File: src/rtl/cpsr_flag_unit.sv
// NZCV flag register with condition-field evaluation.
// Flags update only when the retiring instruction passes its own condition.
module cpsr_flag_unit #(
   parameter logic [3:0] RESET_FLAGS     = 4'b0000,
   parameter int         CMP_ALWAYS_SETS = 1
) (
   input  logic       CLK,
   input  logic       nReset,
   input  logic       En,
   input  logic [3:0] CondIn,
   input  logic [3:0] OpCode,
   input  logic       SetFlags,
   input  logic       NFlagIn,
   input  logic       ZFlagIn,
   input  logic       CFlagIn,
   input  logic       VFlagIn,
   input  logic       ShifterCarry,
   input  logic       MsrWrite,
   input  logic [3:0] MsrData,
   output logic [3:0] Flags,
   output logic       CarryIn,
   output logic       CondPass
);

   logic       n_f;
   logic       z_f;
   logic       c_f;
   logic       v_f;
   logic       commit;
   logic       arith;
   logic       update;
   logic [3:0] next_flags;

   assign {n_f, z_f, c_f, v_f} = Flags;
   assign CarryIn = c_f;

   always_comb begin
      CondPass = 1'b1;
      unique case (CondIn)
         4'b0000: CondPass = z_f;
         4'b0001: CondPass = ~z_f;
         4'b0010: CondPass = c_f;
         4'b0011: CondPass = ~c_f;
         4'b0100: CondPass = n_f;
         4'b0101: CondPass = ~n_f;
         4'b0110: CondPass = v_f;
         4'b0111: CondPass = ~v_f;
         4'b1000: CondPass = c_f & ~z_f;
         4'b1001: CondPass = ~c_f | z_f;
         4'b1010: CondPass = (n_f == v_f);
         4'b1011: CondPass = (n_f != v_f);
         4'b1100: CondPass = ~z_f & (n_f == v_f);
         4'b1101: CondPass = z_f | (n_f != v_f);
         4'b1110: CondPass = 1'b1;
         4'b1111: CondPass = 1'b1;
      endcase
   end

   always_comb begin
      arith = 1'b0;
      case (OpCode)
         4'b0010, 4'b0011, 4'b0100, 4'b0101,
         4'b0110, 4'b0111, 4'b1010, 4'b1011: arith = 1'b1;
         default:                            arith = 1'b0;
      endcase
   end

   // Compare-class opcodes exist only to set flags, so S may be implied.
   assign update = SetFlags |
                   ((CMP_ALWAYS_SETS != 0) && (OpCode[3:2] == 2'b10));

   assign commit = En & CondPass;

   assign next_flags = arith ?
      {NFlagIn, ZFlagIn, CFlagIn, VFlagIn} :
      {NFlagIn, ZFlagIn, ShifterCarry, v_f};

   always_ff @(posedge CLK) begin
      if (!nReset) begin
         Flags <= RESET_FLAGS;
      end else if (commit) begin
         if (MsrWrite) begin
            Flags <= MsrData;
         end else if (update) begin
            Flags <= next_flags;
         end
      end
   end

endmodule

File: config.mk
export PLATFORM = asap7
export DESIGN_NAME = cpsr_flag_unit
export DESIGN_NICKNAME = d
export VERILOG_FILES = /design/src/rtl/cpsr_flag_unit.sv
export SDC_FILE = /design/constraint.sdc
export NUM_CORES = 1
export LEC_CHECK = 0
export ABC_AREA = 1
export ABC_CLOCK_PERIOD_IN_PS = 170
export BUFFER_PORTS_ARGS = -buffer_cell BUFx4_ASAP7_75t_R
export CAP_MARGIN = 0
export CORE_ASPECT_RATIO = 0.8
export CORE_UTILIZATION = 46
export CORNER = BC
export CTS_CLUSTER_SIZE = 14
export DETAILED_ROUTE_END_ITERATION = 7
export GPL_TIMING_DRIVEN = 0
export PLACE_DENSITY = 0.86
export SETUP_SLACK_MARGIN = 30.0
export SYNTH_ARGS = -nofsm -noshare
export SYNTH_HDL_FRONTEND = slang
export SYNTH_SLANG_ARGS = --single-unit
File: constraint.sdc
# times in ps, capacitances in fF
create_clock -name CLK -period 170 [get_ports CLK]
set_input_delay 34 -clock CLK [delete_from_list [all_inputs] [get_ports CLK]]
set_output_delay 34 -clock CLK [all_outputs]
set_load 3 [all_outputs]
==> key figures <==
Synthesis
  – Count leader, synth: NAND2x1
  – Mapped Area: 10.63 um2
  – YS warnings: 1
  – Synth top area cells: NAND2x1 (16%), AOI21x1 (15%), NOR2x1 (13%)
  – Post-synthesis sequential area ratio: 0.1097
  – Synth top area share: 0.1646
  – Cell taking the most area after synthesis: NAND2x1
  – Synth Net Count: 131
  – FFs w/ async S/R, synth: 0
  – Top_reg_cell synth: DFFHQNx1
  – #FFs+latches synth: 4
  – Syn Area/Cell: 0.09751 um2
  – Post-Syn Instances: 109
  – Post-synth cell types: 18
  – Synth cell count leaders: NAND2x1 (20), INVx1 (16), NOR2x1 (16)

Worst setup path
  – Crit path from: Flags[3]
  – Crit Path Max Fanout: 4
  – Crit path capture type: output pin
  – Worst EP arrival: 171 ps
  – Setup CP Type: reg -> out
  – Reg-to-Reg Start: Flags[0]
  – Startpoint type of the worst setup path: flip-flop
  – Required time at the worst-slack endpoint: 136 ps

Finish
  – Final Non-Filler Cells: 180
  – Leading registers by flop count: Flags (4)
  – Layout net count: 174
  – Max FFs per register: 4
  – Cell area after layout: 15.79 um2
  – Largest Register: Flags
  – Synth-to-layout area growth: 48.56%
  – Share of cells above drive strength 1: 0.4467
  – N_diodes: 0

Timing
  – Min Clock Period, post-route: 204.8 ps
  – Maximum clock frequency: 4882 MHz
  – Post-route setup slack: -34.85 ps
  – Slew Limit Fails: 0
  – Final Hold Violating Endpoints: 0
  – Slew @ Worst Pin: 37.12 ps
  – Setup TNS Final: -146.1 ps
  – Max-slew headroom: 0.8840
  – Setup Viol. Count Final: 5
  – Clk_skew: 1.170 ps
  – Unrepaired setup endpoints after global routing: yes
  – Tcrit/Tclk final: 1.205

Route
  – Initial DRC Count: 2
  – Drt total wl: 247 um
  – WL/cell: 1.372 um
  – Post-route ant nets: 0
  – Via count: 1001
  – DR vias/cell: 5.561
  – Final routed DRC violation total: 0
  – Drt pass-1 iters: 2

Pwr
  – Total power: 267.3 uW
  – Clock power share: 0.139
  – Combinational share of power: 0.669
  – Sw frac: 0.4184
  – Sw power: 111.8 uW
  – Power Internal: 155.4 uW
  – Power Density: 16930 nW/um2
  – Max VDD drop: 4.513 mV
  – Leakage power: 10.83 nW
  – Flop pwr share: 0.192

Clock tree
  – Clock root buffer: BUFx2
  – # hold bufs at CTS: 0
  – Worst-Skew Late Latency: 25 ps
  – CTS tree: done
  – Clk slew on worst S/H paths: 7 ps
  – Max H-tree Level: 1
  – Clock sinks: 4
  – CTS buffer count: 3
  – Max Root-Sink Buffers: 2

Die
  – Core ar.: 21.65 um2
  – Starting Density: 0.4909
  – Chip height: 6.299 um
  – Die X: 7.374 um
  – Site Rows: 15
  – Io pins: 28
  – Full die area: 46.45 um2

Place
  – Buffers on Ports: 25
  – Dpl cell area: 14.10 um2
  – Detailed-placement wirelength estimate: 188.8 um
  – Gpl congestion: 0.4668
  – Setup Slack @ Placement: -28.64 ps
  – Placed cells: 164

Min path
  – Min-delay src: nReset
  – Worst Hold Class: in -> reg

Global route
  – M4 Use GR: 0.03184
  – GR Util All Layers: 0.06892
  – Most used routing layer: M3
  – First-pass GRT wire length: 412 um
  – Vias in the first global route: 986
  – GR Layer Usage M2: 0.1339
  – M3 GRT Util: 0.1481
  – GRT Residual Overflow: 0
  – Largest net degree at the start of global routing: 11

Flow run
  – Max-cap violations: 0

Status
  – Failing checks: setup timing
  – Status: finished, violations left
==> cell families after synthesis <==
kind of cell	count (synthesis)	synth area share
and+or+nand+nor	49	0.4307
AOI/OAI and AO/OA	28	0.2963
buffers and inverters	27	0.1468
DFF	4	0.1097
xor gates and xnor gates	1	0.01646
==> stage by stage <==
step | hold slack [ps] | utilization
global placement | 55.17 | 0.6512
detailed placement | 54.31 | 0.6512
CTS | 29.16 | 0.7118
finish | 29.77 | 0.7293
global route | 29.58 | 0.7293
floorplan | 35.08 | -
==> layout make-up <==
cell class | count | area, um2
fill | 119 | 5.861
timing repair buffer | 38 | 3.922
clock buffer | 3 | 0.2187
buffer | 3 | 0.3791
sequential | 4 | 1.225
inverter | 24 | 1.210
multi-input combinational | 78 | 7.961
tap | 30 | 0.8748
==> layout by cell type (no fill, tap or decap), types with 4 or more instances in the layout <==
master and instances:
AO21x1 4, AOI21x1 14, BUFx3 13, BUFx4 19
BUFx6f 6, DFFHQNx2 4, INVx1 15, INVx2 8
NAND2x1 19, NOR2x1 16, OAI21x1 10
==> worst max-delay path, stage by stage, from the launching register on <==
cell	delay, ps
DFFHQNx2	49
XNOR2x1	28
INVx2	9
NAND2x1	7
AOI21x1	12
NOR2x1	14
NAND2x1	11
BUFx4f	15
==> power by group through the flow <==
stage / combinational (mW) / sequential (mW) / clock, mW
detailed placement: 0.144 / 0.0534 / 0
global route: 0.186 / 0.0516 / 0.0393
finish: 0.179 / 0.0514 / 0.0371
CTS: 0.168 / 0.0513 / 0.0375
global placement: 0.141 / 0.0533 / 0
floorplan: 0.103 / 0.0523 / 0
==> routing by layer <==
layer,wire [um],share of wire,vias to the layer above
M7,0,0,-
M6,0,0,0
M5,12,0.049,0
M2,84,0.34,521
M4,21,0.085,11
M3,128,0.52,54
M1,-,-,415
==> final timing paths <==
kind                   end  slack, ps  depth (start not counted)
setup / recovery  CondPass        -35                          7
hold / removal    Flags[0]         30                          3
setup reg to reg  Flags[0]        -31                         11
hold reg to reg   Flags[0]         61                          3
==> repair_timing <==
action                     in CTS  in global routing
setup endpoints to repair      10                 10
setup buffers                  10                  3
cloned                          0                  0
pin swaps                      11                 13
gates resized for setup        10                  3
Note: power is estimated with default switching activity, not from simulation.
